File: src/rtl/cache_mgmt_unit.sv
// Cache controller between the MEM stage, a 2-way set-associative cache array and a word-wide memory port.
// Stalls the CPU on a miss, writes back a dirty victim, refills the line, then replays the access.
module cache_mgmt_unit #(
    parameter int ADDR_BITS  = 32,
    parameter int TAG_BITS   = 23,
    parameter int INDEX_BITS = 5,
    parameter int LINE_WORDS = 4
) (
    input  logic                 clk,
    input  logic                 rst,
    input  logic                 en_r,
    input  logic                 en_w,
    input  logic [2:0]           u_b_h_w,
    input  logic [ADDR_BITS-1:0] addr_rw,
    input  logic [31:0]          data_w,
    output logic [31:0]          data_r,
    output logic                 stall,
    output logic [ADDR_BITS-1:0] cache_addr,
    output logic                 cache_load,
    output logic                 cache_edit,
    output logic                 cache_store,
    output logic [2:0]           cache_u_b_h_w,
    output logic [31:0]          cache_din,
    input  logic                 cache_hit,
    input  logic                 cache_valid,
    input  logic                 cache_dirty,
    input  logic [TAG_BITS-1:0]  cache_tag,
    input  logic [31:0]          cache_dout,
    output logic                 mem_cs_o,
    output logic                 mem_we_o,
    output logic [ADDR_BITS-1:0] mem_addr_o,
    output logic [31:0]          mem_data_o,
    input  logic [31:0]          mem_data_i,
    input  logic                 mem_ack_i
);

    localparam int WORD_BITS = $clog2(LINE_WORDS);
    localparam logic [WORD_BITS-1:0] LAST_WORD = WORD_BITS'(LINE_WORDS - 1);

    typedef enum logic [2:0] {IDLE, LOOKUP, BACK_RD, BACK_WR, FILL, WAIT} state_t;

    state_t                state, state_nxt;
    logic [WORD_BITS-1:0]  word, word_nxt;
    logic [TAG_BITS-1:0]   victim_tag, victim_tag_nxt;
    logic [31:0]           wb_buf;
    logic                  wb_fresh;

    logic [INDEX_BITS-1:0] index;
    logic [TAG_BITS-1:0]   req_tag;
    logic [ADDR_BITS-1:0]  victim_addr, fill_addr;
    logic [31:0]           wb_data;

    logic [ADDR_BITS-1:0]  addr_c, maddr_c;
    logic [31:0]           din_c, rdata_c, mdata_c;
    logic [2:0]            ubhw_c;
    logic                  load_c, edit_c, store_c, stall_c, cs_c, we_c;

    assign index       = addr_rw[WORD_BITS+2 +: INDEX_BITS];
    assign req_tag     = addr_rw[ADDR_BITS-1 -: TAG_BITS];
    assign victim_addr = {victim_tag, index, word, 2'b00};
    assign fill_addr   = {req_tag, index, word, 2'b00};
    // The victim word arrives one cycle after BACK_RD; forward it until the buffer holds it.
    assign wb_data     = wb_fresh ? cache_dout : wb_buf;

    always_ff @(posedge clk) begin
        if (!rst) begin
            state      <= IDLE;
            word       <= '0;
            victim_tag <= '0;
            wb_buf     <= '0;
            wb_fresh   <= 1'b0;
        end else begin
            state      <= state_nxt;
            word       <= word_nxt;
            victim_tag <= victim_tag_nxt;
            wb_fresh   <= (state == BACK_RD);
            if (wb_fresh) begin
                wb_buf <= cache_dout;
            end
        end
    end

    always_comb begin
        state_nxt      = state;
        word_nxt       = word;
        victim_tag_nxt = victim_tag;
        addr_c         = addr_rw;
        din_c          = data_w;
        ubhw_c         = u_b_h_w;
        rdata_c        = '0;
        load_c         = 1'b0;
        edit_c         = 1'b0;
        store_c        = 1'b0;
        stall_c        = 1'b1;
        cs_c           = 1'b0;
        we_c           = 1'b0;
        maddr_c        = '0;
        mdata_c        = '0;
        case (state)
            IDLE: begin
                if (en_w) begin
                    edit_c = 1'b1;
                end else if (en_r) begin
                    load_c = 1'b1;
                end
                if (en_r || en_w) begin
                    state_nxt = LOOKUP;
                end else begin
                    stall_c = 1'b0;
                end
            end
            LOOKUP: begin
                if (cache_hit) begin
                    stall_c   = 1'b0;
                    rdata_c   = cache_dout;
                    state_nxt = IDLE;
                end else begin
                    victim_tag_nxt = cache_tag;
                    word_nxt       = '0;
                    state_nxt      = (cache_valid && cache_dirty) ? BACK_RD : FILL;
                end
            end
            BACK_RD: begin
                addr_c    = victim_addr;
                state_nxt = BACK_WR;
            end
            BACK_WR: begin
                // Keep the victim address on the cache so its read data stays put while memory is slow.
                addr_c  = victim_addr;
                cs_c    = 1'b1;
                we_c    = 1'b1;
                maddr_c = victim_addr;
                mdata_c = wb_data;
                if (mem_ack_i) begin
                    if (word == LAST_WORD) begin
                        word_nxt  = '0;
                        state_nxt = FILL;
                    end else begin
                        word_nxt  = word + 1'b1;
                        state_nxt = BACK_RD;
                    end
                end
            end
            FILL: begin
                cs_c    = 1'b1;
                maddr_c = fill_addr;
                if (mem_ack_i) begin
                    store_c = 1'b1;
                    addr_c  = fill_addr;
                    din_c   = mem_data_i;
                    ubhw_c  = 3'b010;
                    if (word == LAST_WORD) begin
                        word_nxt  = '0;
                        state_nxt = WAIT;
                    end else begin
                        word_nxt = word + 1'b1;
                    end
                end
            end
            WAIT: begin
                state_nxt = IDLE;
            end
            default: begin
                state_nxt = IDLE;
            end
        endcase
    end

    // Every output is forced low while reset is held, independent of the registered state.
    assign data_r        = rst ? rdata_c : '0;
    assign stall         = rst ? stall_c : 1'b0;
    assign cache_addr    = rst ? addr_c  : '0;
    assign cache_load    = rst ? load_c  : 1'b0;
    assign cache_edit    = rst ? edit_c  : 1'b0;
    assign cache_store   = rst ? store_c : 1'b0;
    assign cache_u_b_h_w = rst ? ubhw_c  : 3'b000;
    assign cache_din     = rst ? din_c   : '0;
    assign mem_cs_o      = rst ? cs_c    : 1'b0;
    assign mem_we_o      = rst ? we_c    : 1'b0;
    assign mem_addr_o    = rst ? maddr_c : '0;
    assign mem_data_o    = rst ? mdata_c : '0;

endmodule

File: config.mk
export PLATFORM = ihp-sg13g2
export DESIGN_NAME = cache_mgmt_unit
export DESIGN_NICKNAME = d
export VERILOG_FILES = /design/src/rtl/cache_mgmt_unit.sv
export SDC_FILE = /design/constraint.sdc
export NUM_CORES = 1
export LEC_CHECK = 0
export ABC_AREA = 1
export BUFFER_PORTS_ARGS = -buffer_cell sg13g2_buf_2
export CAP_MARGIN = 20
export CORE_MARGIN = 20
export CORE_UTILIZATION = 41
export CTS_CLUSTER_DIAMETER = 150
export CTS_CLUSTER_SIZE = 4
export DETAILED_ROUTE_END_ITERATION = 10
export PLACE_DENSITY = 0.9
export SLEW_MARGIN = 30
export SYNTH_ARGS = -nofsm -noshare
export SYNTH_HDL_FRONTEND = slang
export SYNTH_SLANG_ARGS = --single-unit
export TNS_END_PERCENT = 100
File: constraint.sdc
create_clock -name clk -period 0.95 [get_ports clk]
set_input_delay 0.0475 -clock clk [delete_from_list [all_inputs] [get_ports clk]]
set_output_delay 0.0475 -clock clk [all_outputs]
set_load 0.01 [all_outputs]
==> qor.txt, run 1 <==
Die Wd -> 179 microns
1st-pass router iterations -> 5
WP data arrival -> 1.30 ns
Relative slew slack -> 92.5%
Layout Area Growth over Synthesis -> 91.5%
Mapped Area -> 7910 sq um
CTS sink cnt -> 61
Initial DRC count -> 498
RSZ-0062 raised after global routing -> true
Via count -> 6668
CP required -> 0.90 ns
Number of vias per cell -> 5.75
Number of buffers created by CTS -> 17
Leading area contributor after synthesis -> dfrbpq_1
CTS tree -> built
Setup CP Type -> reg2out
Nature of the critical path endpoint -> output port
Gpl congestion -> 0.625
Synth top area cells -> dfrbpq_1 38%, o21ai_1 12%, a21oi_1 10%
P_leak -> 0.427 uW
Syn. warnings -> 1
Clock Pin Slew Worst Setup and Hold Paths -> 0.03 ns
Initial antenna violation count -> 0
Power per cell area -> 820 nW/um^2
Core area -> 18900 sq um
Die height -> 179 microns
DRC Markers -> 0
Layout cell share with drive strength beyond 1 -> 50.2%
Clock buffer depth -> 2
Average wire per standard cell -> 31.1 microns
Final Critical Period -> 1.35 ns
Outcome -> complete, but fails checks
Crit start category -> register
Failing checks -> fanout limit, setup timing
I/O pin count -> 331
Metal3 wire length -> 13700 microns
Design area -> 15200 sq um
Max Clock Skew -> 0.0108 ns
Post-route Metal2 wirelength -> 19200 microns
# H-tree levels -> 4
Min-delay worst type -> in2reg
Syn Area/Cell -> 12.5 sq um
Final WS setup -> -0.402 ns
Slew at the pin closest to its max-slew limit -> 0.189 ns
Port bufs -> 328
Remaining Overflow, GRT -> 0
CP max FO -> 7
Initial Util -> 41.9%
Worst-skew pair later-pin latency -> 0.29 ns
Core Rows -> 36
Max Cap Viol -> 0
Dpl cell area -> 11900 sq um
Fin Hold WS -> 0.0107 ns
First-pass GRT wire length -> 43300 microns
Fillers -> 656
Max Freq -> 740 MHz
Tap Count -> 0
Number of synthesized register bits -> 61
Tot GR Track Use -> 12.3%
Maximum VDD drop -> 12700 uV
Synth cell types -> 27
Seq/Total Area, Yosys -> 37.8%
Antenna viol nets, final -> 0
Slew Limit Fails -> 0
Post-Route WL -> 36000 microns
Nets@finish -> 1321
Routed wl Metal4 -> 3070 microns
Die area -> 32000 sq um
Post-Syn Instances -> 634
Final cycle utilization of the critical path -> 142%
Ant. Diodes -> 0
Number of global-route vias before repair -> 5836
Yosys top cell area share -> 37.8%
Final HPWL DP -> 22800 microns
Place WS -> -0.109 ns
Largest net degree at the start of global routing -> 17
CTS root buffer -> buf_8
Final setup violation count -> 190
Max-fanout violation count -> 1
Hold Vio Cnt, Final -> 0
Setup TNS -> -59.33 ns
==> power by group <==
group          switching (uW)  internal [uW]  total, uW
Clock                     980           2520       3500
Combinational            2280           2450       4730
Sequential                117           4070       4190
==> metrics by stage <==
step	cells	power, uW	util, %
3_5_place_dp	1073	7200	63.0
3_3_place_gp	1073	7100	63.0
6_report	1160	12400	80.3
5_1_grt	1160	12800	80.3
4_1_cts	1143	11200	74.0
2_1_floorplan	695	5850	-
==> metal layers <==
metal   part of all wire [%]  GRT usage [%]  vias up
Metal3                    38           17.1      472
Metal5                  0.11              0        -
Metal1                     -              -     3048
Metal2                    53           32.9     3134
Metal4                   8.5           1.06       14
==> state kept, by name, indices dropped and copies added, names as in the netlist <==
register,count
state,3
victim_tag,23
wb_buf,32
wb_fresh,1
word,2
==> cells in the mapped netlist <==
master / count
o21ai_1: 104
a21oi_1: 89
nand2_1: 74
nor2_1: 73
nor2b_1: 71
inv_1: 69
dfrbpq_1: 61
buf_4: 16
buf_2: 15
buf_1: 13
nand2_2: 11
buf_8: 6
nor3_1: 6
nand3_1: 5
inv_2: 4
nor2_2: 4
a21oi_2: 2
nor3_2: 2
a21o_1: 1
and2_1: 1
buf_16: 1
inv_4: 1
nand2b_1: 1
nor2b_2: 1
tiehi: 1
tielo: 1
xnor2_1: 1
==> cells in the final DEF, fill, tap and decap left out <==
cell	n
inv_8	1
buf_8	27
nor2b_2	24
buf_16	48
dlygate4sd3_1	28
nand3_1	5
tielo	2
a21o_1	1
nand2_2	55
buf_4	6
o21ai_1	104
xnor2_1	1
a21oi_1	77
nor2_1	36
a21oi_2	14
and2_1	1
dfrbpq_2	3
nor3_2	7
nor3_1	1
tiehi	61
nor2_2	41
nand2_1	30
buf_1	54
inv_1	70
inv_2	3
dfrbpq_1	58
inv_4	3
nor2b_1	48
buf_2	350
nand2b_1	1
==> cells by family after synthesis <==
group / synth area share (%)
xor gates and xnor gates: 0.183
other: 0.183
AOI/OAI and AO/OA: 22.7
and+or+nand+nor: 25.8
DFF: 37.8
buffers and inverters: 13.5
==> area by class of cell <==
cell class / instances / area (sq um) / share of cell area, %
clock buffers: 17 / 749 / 4.94
tie cells: 63 / 457 / 3.02
flip-flops and latches: 61 / 2990 / 19.8
multi-input cells: 446 / 4320 / 28.5
repair buffers: 496 / 6180 / 40.8
clock inverters: 3 / 16.3 / 0.108
inverters: 74 / 437 / 2.89
==> critical path: stages, from the launching register on <==
cell      delay (ns)
dfrbpq_2        0.19
inv_4           0.03
nand3_1         0.14
nor2_2          0.15
inv_4           0.10
buf_1           0.13
o21ai_1         0.14
buf_2           0.13
==> worst paths after layout <==
check,startpoint,end,slack (ns),cells past startpoint
min,cache_dout[12],wb_buf[12],0.01,3
max reg2reg,state[1],victim_tag[11],-0.31,10
max,state[2],mem_addr_o[22],-0.40,7
min reg2reg,victim_tag[6],victim_tag[6],0.32,2
==> timing repair <==
item                                   in CTS  in global routing
hold buffers                               25                  3
setup endpoints to repair                 186                192
pin swaps                                  10                 19
resized for setup                         119                119
setup buffers                              27                 21
endpoints found under the hold margin      25                  3
Power figures use the tool's default switching activity.
==> run 2, diff against run 1 <==
- BUFFER_PORTS_ARGS: -buffer_cell sg13g2_buf_2 -> not set
- CORE_UTILIZATION: 41 -> 54
- DONT_BUFFER_PORTS: not set -> 1
- PLACE_DENSITY: 0.9 -> 0.84
- RECOVER_POWER: not set -> 25
==> qor.txt, run 2 (synthesis results as in run 1) <==
CTS root buffer -> buf_4
CP required -> 0.90 ns (about the same)
Final WS setup -> -0.413 ns (-0.0110 ns)
Number of global-route vias before repair -> 5223 (-11%)
Commonest non-fill, non-tap cell in the layout -> o21ai_1
1st-pass router iterations -> 4 (-1)
P_leak -> 0.261 uW (-39%)
Layout cell share with drive strength beyond 1 -> 33.8% (-16 points)
Max Cap Viol -> 0 (unchanged)
Worst-skew pair later-pin latency -> 0.33 ns (+0.04 ns)
Maximum VDD drop -> 17600 uV (+39%)
Register Area -> 2990 sq um (unchanged)
Relative slew slack -> 89.5% (-3.0 points)
Number of buffers created by CTS -> 17 (unchanged)
Tap Count -> 0 (unchanged)
CP max FO -> 7 (unchanged)
Hold Vio Cnt, Final -> 0 (unchanged)
Max Clock Skew -> 0.00496 ns (-0.00587 ns)
Layout Area Growth over Synthesis -> 57.2%
Top reg by flops -> wb_buf
Final cycle utilization of the critical path -> 143% (+1.2 points)
Nature of the critical path endpoint -> output port
Initial DRC count -> 535 (+7.4%)
Clock Pin Slew Worst Setup and Hold Paths -> 0.03 ns (about the same)
Post-Route WL -> 33100 microns (-8.1%)
Nets@finish -> 1032 (-22%)
Core area -> 14100 sq um (-25%)
Switch Pwr -> 3050 uW (-9.7%)
Cells after DPL -> 736 (-31%)
Max-fanout violation count -> 1 (unchanged)
Average wire per standard cell -> 38.0 microns (+22%)
Failing checks -> fanout limit, setup timing
Design area -> 12400 sq um (-18%)
Core Rows -> 31 (-14%)
Flop pwr share -> 40.6% (+6.9 points)
Sw frac -> 29.5% (+2.4 points)
Slew at the pin closest to its max-slew limit -> 0.263 ns (+0.0744 ns)
Pint -> 7270 uW (-20%)
Multi-input gate area -> 4480 sq um (+3.7%)
Largest regs -> wb_buf x32, victim_tag x23, state x3
Power per cell area -> 830 nW/um^2 (+1.2%)
WP data arrival -> 1.32 ns (+0.02 ns)
Max FFs per register -> 32 (unchanged)
DRC Markers -> 0 (unchanged)
Fillers -> 383 (-42%)
Slew Limit Fails -> 0 (unchanged)
First-pass GRT wire length -> 43400 microns (+0.25%)
Gpl congestion -> 0.675 (+8.0%)
Largest net degree at the start of global routing -> 38 (+21)
Crit start category -> register
Via count -> 5732 (-14%)
CTS tree -> built
Initial antenna violation count -> 0 (unchanged)
Dpl cell area -> 8870 sq um (-26%)
Final HPWL DP -> 19100 microns (-16%)
CTS sink cnt -> 61 (unchanged)
Setup CP Type -> reg2out
I/O pin count -> 331 (unchanged)
Antenna viol nets, final -> 0 (unchanged)
Tot GR Track Use -> 15.2% (+2.9 points)
Number of vias per cell -> 6.58 (+14%)
Initial Util -> 56.0% (+14 points)
Max Freq -> 734 MHz (-0.81%)
Clock buffer depth -> 2 (unchanged)
Clock power share -> 20.1% (-8.1 points)
Final setup violation count -> 197 (+3.7%)
Port bufs -> 0 (-100%)
Die height -> 161 microns (-10%)
Post-Layout Cell Count -> 871 (-25%)
Final Critical Period -> 1.36 ns (+0.0110 ns)
Outcome -> complete, but fails checks
Min-delay worst type -> in2reg
Fin util -> 88.1% (+7.8 points)
# H-tree levels -> 4 (unchanged)
Comb pwr share -> 39.3% (+1.2 points)
Ant. Diodes -> 0 (unchanged)
Die area -> 25900 sq um (-19%)
Tot Pwr -> 10300 uW (-17%)
RSZ-0062 raised after global routing -> true
Remaining Overflow, GRT -> 0 (unchanged)
Place WS -> -0.131 ns (-0.0219 ns)
Die Wd -> 161 microns (-10%)
Commonest cells after routing, fill and taps aside -> 104 x o21ai_1, 70 x inv_1, 61 x nand2_2, 61 x tiehi
run 2: changes by cell type in the layout (fill, tap and decap cells not counted), sizes merged:
cell and change:
buf -319, dlygate4sd3 +30
run 2: power groups by stage:
stage               Sequential (uW)  Combinational [uW]  Clock [uW]
finish                         4190                4060        2080
global route                   4210                4270        2220
CTS                            4180                3470        2040
detailed placement             4210                2370           0
global placement               4190                2280           0
floorplan                      4170                1680           0
run 2: final timing paths:
path | slack (ns) | depth (start not counted) | startpoint | end
setup / recovery | -0.41 | 8 | state[0] | cache_din[19]
hold / removal | 0.02 | 5 | cache_valid | state[1]
setup reg to reg | -0.39 | 12 | state[0] | victim_tag[1]
hold reg to reg | 0.33 | 2 | victim_tag[15] | victim_tag[15]
run 2: layer usage:
metal | vias to the layer above | wire length [microns] | share of wire, % | GRT usage (%)
Metal1 | 2479 | - | - | -
Metal2 | 2781 | 16800 | 51 | 41.0
Metal3 | 467 | 12800 | 39 | 20.7
Metal4 | 5 | 3470 | 10 | 1.79
Metal5 | - | 38 | 0.11 | 0
run 2: timing repair:
action | CTS | global route
gates cloned | 0 | 0
hold buffers | 57 | 1
endpoints found under the setup margin | 190 | 191
pin swaps | 37 | 32
hold endpoints to repair | 60 | 1
setup buffers | 41 | 18
resized for setup | 224 | 50
run 2: through the flow:
step                TNS (ns)  hold WS [ns]
CTS                   -54.88        0.0221
floorplan                  0         0.134
detailed placement     -5.94         0.150
global placement       -2.70         0.152
global route          -76.42        0.0240
finish                -61.59        0.0205
run 2: area by class of cell:
| class | instances | area share, % |
|---|---|---|
| tie cells | 63 | 3.68 |
| flip-flops and latches | 61 | 24.1 |
| multi-input cells | 446 | 36.0 |
| repair buffers | 207 | 29.4 |
| inverters | 74 | 3.52 |
| clock buffers | 17 | 3.15 |
| clock inverters | 3 | 0.131 |
run 2: worst max-delay path, cell delays in order (launching register included):
cell and delay (ns):
dfrbpq_2 0.19, buf_2 0.08, nor3_2 0.15, nand2_2 0.10, nor2_2 0.11, buf_8 0.12
buf_2 0.09, nand2_1 0.05, o21ai_1 0.09
==> run 3, diff against run 2 <==
- CTS_BUF_LIST: not set -> sg13g2_buf_8
==> qor.txt, run 3 (synthesis results as in run 1) <==
Outcome -> complete, but fails checks
Failing checks -> fanout limit, setup timing
Commonest non-fill, non-tap cell in the layout -> o21ai_1
Clock buffer depth -> 2 (unchanged)
Gpl congestion -> 0.675 (unchanged)
Die Wd -> 161 microns (unchanged)
Cells after DPL -> 736 (unchanged)
Slew Limit Fails -> 0 (unchanged)
Worst R2R Start -> state[2]
Largest regs -> wb_buf x32, victim_tag x23, state x3
Tap Count -> 0 (unchanged)
CP required -> 0.90 ns (about the same)
WP data arrival -> 1.26 ns (-0.06 ns)
Reg2reg setup slack -> -0.16 ns (+0.23 ns)
Max Freq -> 762 MHz (+3.9%)
Min-delay worst type -> in2reg
Post-route Metal2 wirelength -> 16000 microns (-4.7%)
Tot GR Track Use -> 14.6% (-0.59 points)
Final Critical Period -> 1.31 ns (-0.0513 ns)
Max-fanout violation count -> 1 (unchanged)
Die area -> 25900 sq um (unchanged)
Max FFs per register -> 32 (unchanged)
Relative slew slack -> 90.0% (+0.51 points)
Dpl cell area -> 8870 sq um (unchanged)
Setup TNS -> -38.60 ns (+22.99 ns)
Layout Area Growth over Synthesis -> 56.3%
WHS Endpoint -> wb_buf[7]
CP max FO -> 7 (unchanged)
Final setup violation count -> 190 (-3.6%)
Remaining Overflow, GRT -> 0 (unchanged)
Die height -> 161 microns (unchanged)
# H-tree levels -> 4 (unchanged)
Post-Route WL -> 31500 microns (-4.8%)
Max Cap Viol -> 0 (unchanged)
Ant. Diodes -> 0 (unchanged)
Final WS setup -> -0.362 ns (+0.0513 ns)
Worst Hold Depth -> 2 (-3)
Routed wl Metal4 -> 3030 microns (-13%)
Final cycle utilization of the critical path -> 138% (-5.4 points)
Antenna viol nets, final -> 0 (unchanged)
Tot Pwr -> 10600 uW (+2.6%)
Crit Reg-Reg Endpoint -> victim_tag[20]
Power per cell area -> 856 nW/um^2 (+3.2%)
Maximum VDD drop -> 22200 uV (+26%)
Slew at the pin closest to its max-slew limit -> 0.251 ns (-0.0128 ns)
Core Rows -> 31 (unchanged)
Min-delay src -> cache_dout[7]
Number of global-route vias before repair -> 5003 (-4.2%)
First-pass GRT wire length -> 41700 microns (-3.8%)
Initial DRC count -> 606 (+13%)
Setup CP Type -> reg2out
P_leak -> 0.266 uW (+2.0%)
Largest net degree at the start of global routing -> 38 (unchanged)
Commonest cells after routing, fill and taps aside -> 104 x o21ai_1, 70 x inv_1, 63 x nand2_2, 63 x buf_1, 61 x tiehi
Max Clock Skew -> 0.00441 ns (-0.000556 ns)
Port bufs -> 0 (unchanged)
Post-Layout Cell Count -> 852 (-2.2%)
Top reg by flops -> wb_buf
Design area -> 12400 sq um (-0.55%)
CTS tree -> built
Crit start category -> register
Final HPWL DP -> 19100 microns (unchanged)
Layout cell share with drive strength beyond 1 -> 36.4% (+2.6 points)
DRC Markers -> 0 (unchanged)
Initial Util -> 56.0% (unchanged)
Nets@finish -> 1013 (-1.8%)
Via count -> 5508 (-3.9%)
1st-pass router iterations -> 4 (unchanged)
Hold Vio Cnt, Final -> 0 (unchanged)
Reg2reg path depth -> 8 (-4)
I/O pin count -> 331 (unchanged)
RSZ-0062 raised after global routing -> true
Number of buffers created by CTS -> 17 (unchanged)
Core area -> 14100 sq um (unchanged)
Metal3 wire length -> 12400 microns (-3.5%)
CTS root buffer -> buf_8
Place WS -> -0.131 ns (unchanged)
Clock Pin Slew Worst Setup and Hold Paths -> 0.03 ns (about the same)
Initial antenna violation count -> 0 (unchanged)
CTS sink cnt -> 61 (unchanged)
Number of vias per cell -> 6.46 (-1.8%)
Nature of the critical path endpoint -> output port
Average wire per standard cell -> 37.0 microns (-2.7%)
Worst-skew pair later-pin latency -> 0.22 ns (-0.11 ns)
[run 3: worst max-delay path, cell delays in order, from the launching register on]
cell	delay, ns
dfrbpq_2	0.19
buf_2	0.08
nor3_2	0.14
nand2_2	0.12
nor2_2	0.14
buf_8	0.12
buf_1	0.08
nand2_2	0.06
o21ai_1	0.12
[run 3: worst max path at each step]
stage,start,endpoint,slack [ns],depth (start not counted)
6_report,state[1],cache_din[21],-0.36,8
3_5_place_dp,state[0],victim_tag[12],-0.13,7
4_1_cts,state[0],cache_din[28],-0.26,8
3_3_place_gp,state[0],victim_tag[11],-0.05,7
2_1_floorplan,state[0],mem_addr_o[13],0.006,8
5_1_grt,state[1],cache_din[11],-0.43,8
[run 3: layout make-up]
| cell class | count | area [sq um] |
|---|---|---|
| Multi-Input combinational cell | 446 | 4510 |
| Timing Repair Buffer | 188 | 3550 |
| Sequential cell | 61 | 3000 |
| Fill cell | 394 | 1750 |
| Tie cell | 63 | 457 |
| Inverter | 74 | 437 |
| Clock buffer | 17 | 401 |
| Clock inverter | 3 | 16.3 |
[run 3: what timing repair did]
action | in CTS | in global routing
hold endpoints to repair | 29 | 0
resized for setup | 239 | 69
setup endpoints to repair | 189 | 190
setup buffers | 44 | 33
gates cloned | 0 | 0
pin swaps | 38 | 36
hold buffers | 26 | 0
[run 3: report_power, final]
group	internal, uW	switching, uW	total (uW)
sequential	4070	128	4200
clock	1310	811	2120
combinational	2130	2140	4270
total	7510	3080	10600
[run 3: metrics by stage]
step / util, % / hold slack (ns)
2_1_floorplan: - / 0.134
3_3_place_gp: 62.8 / 0.152
3_5_place_dp: 62.8 / 0.150
4_1_cts: 82.2 / 0.00233
5_1_grt: 87.6 / 0.00916
6_report: 87.6 / 0.0113
[run 3: routing by layer]
layer / up-vias / global-route usage, % / part of all wire [%]
Metal1: 2433 / - / -
Metal2: 2622 / 40.1 / 51
Metal3: 433 / 20.0 / 39
Metal4: 20 / 0.929 / 9.6
Metal5: - / 0 / 0.40
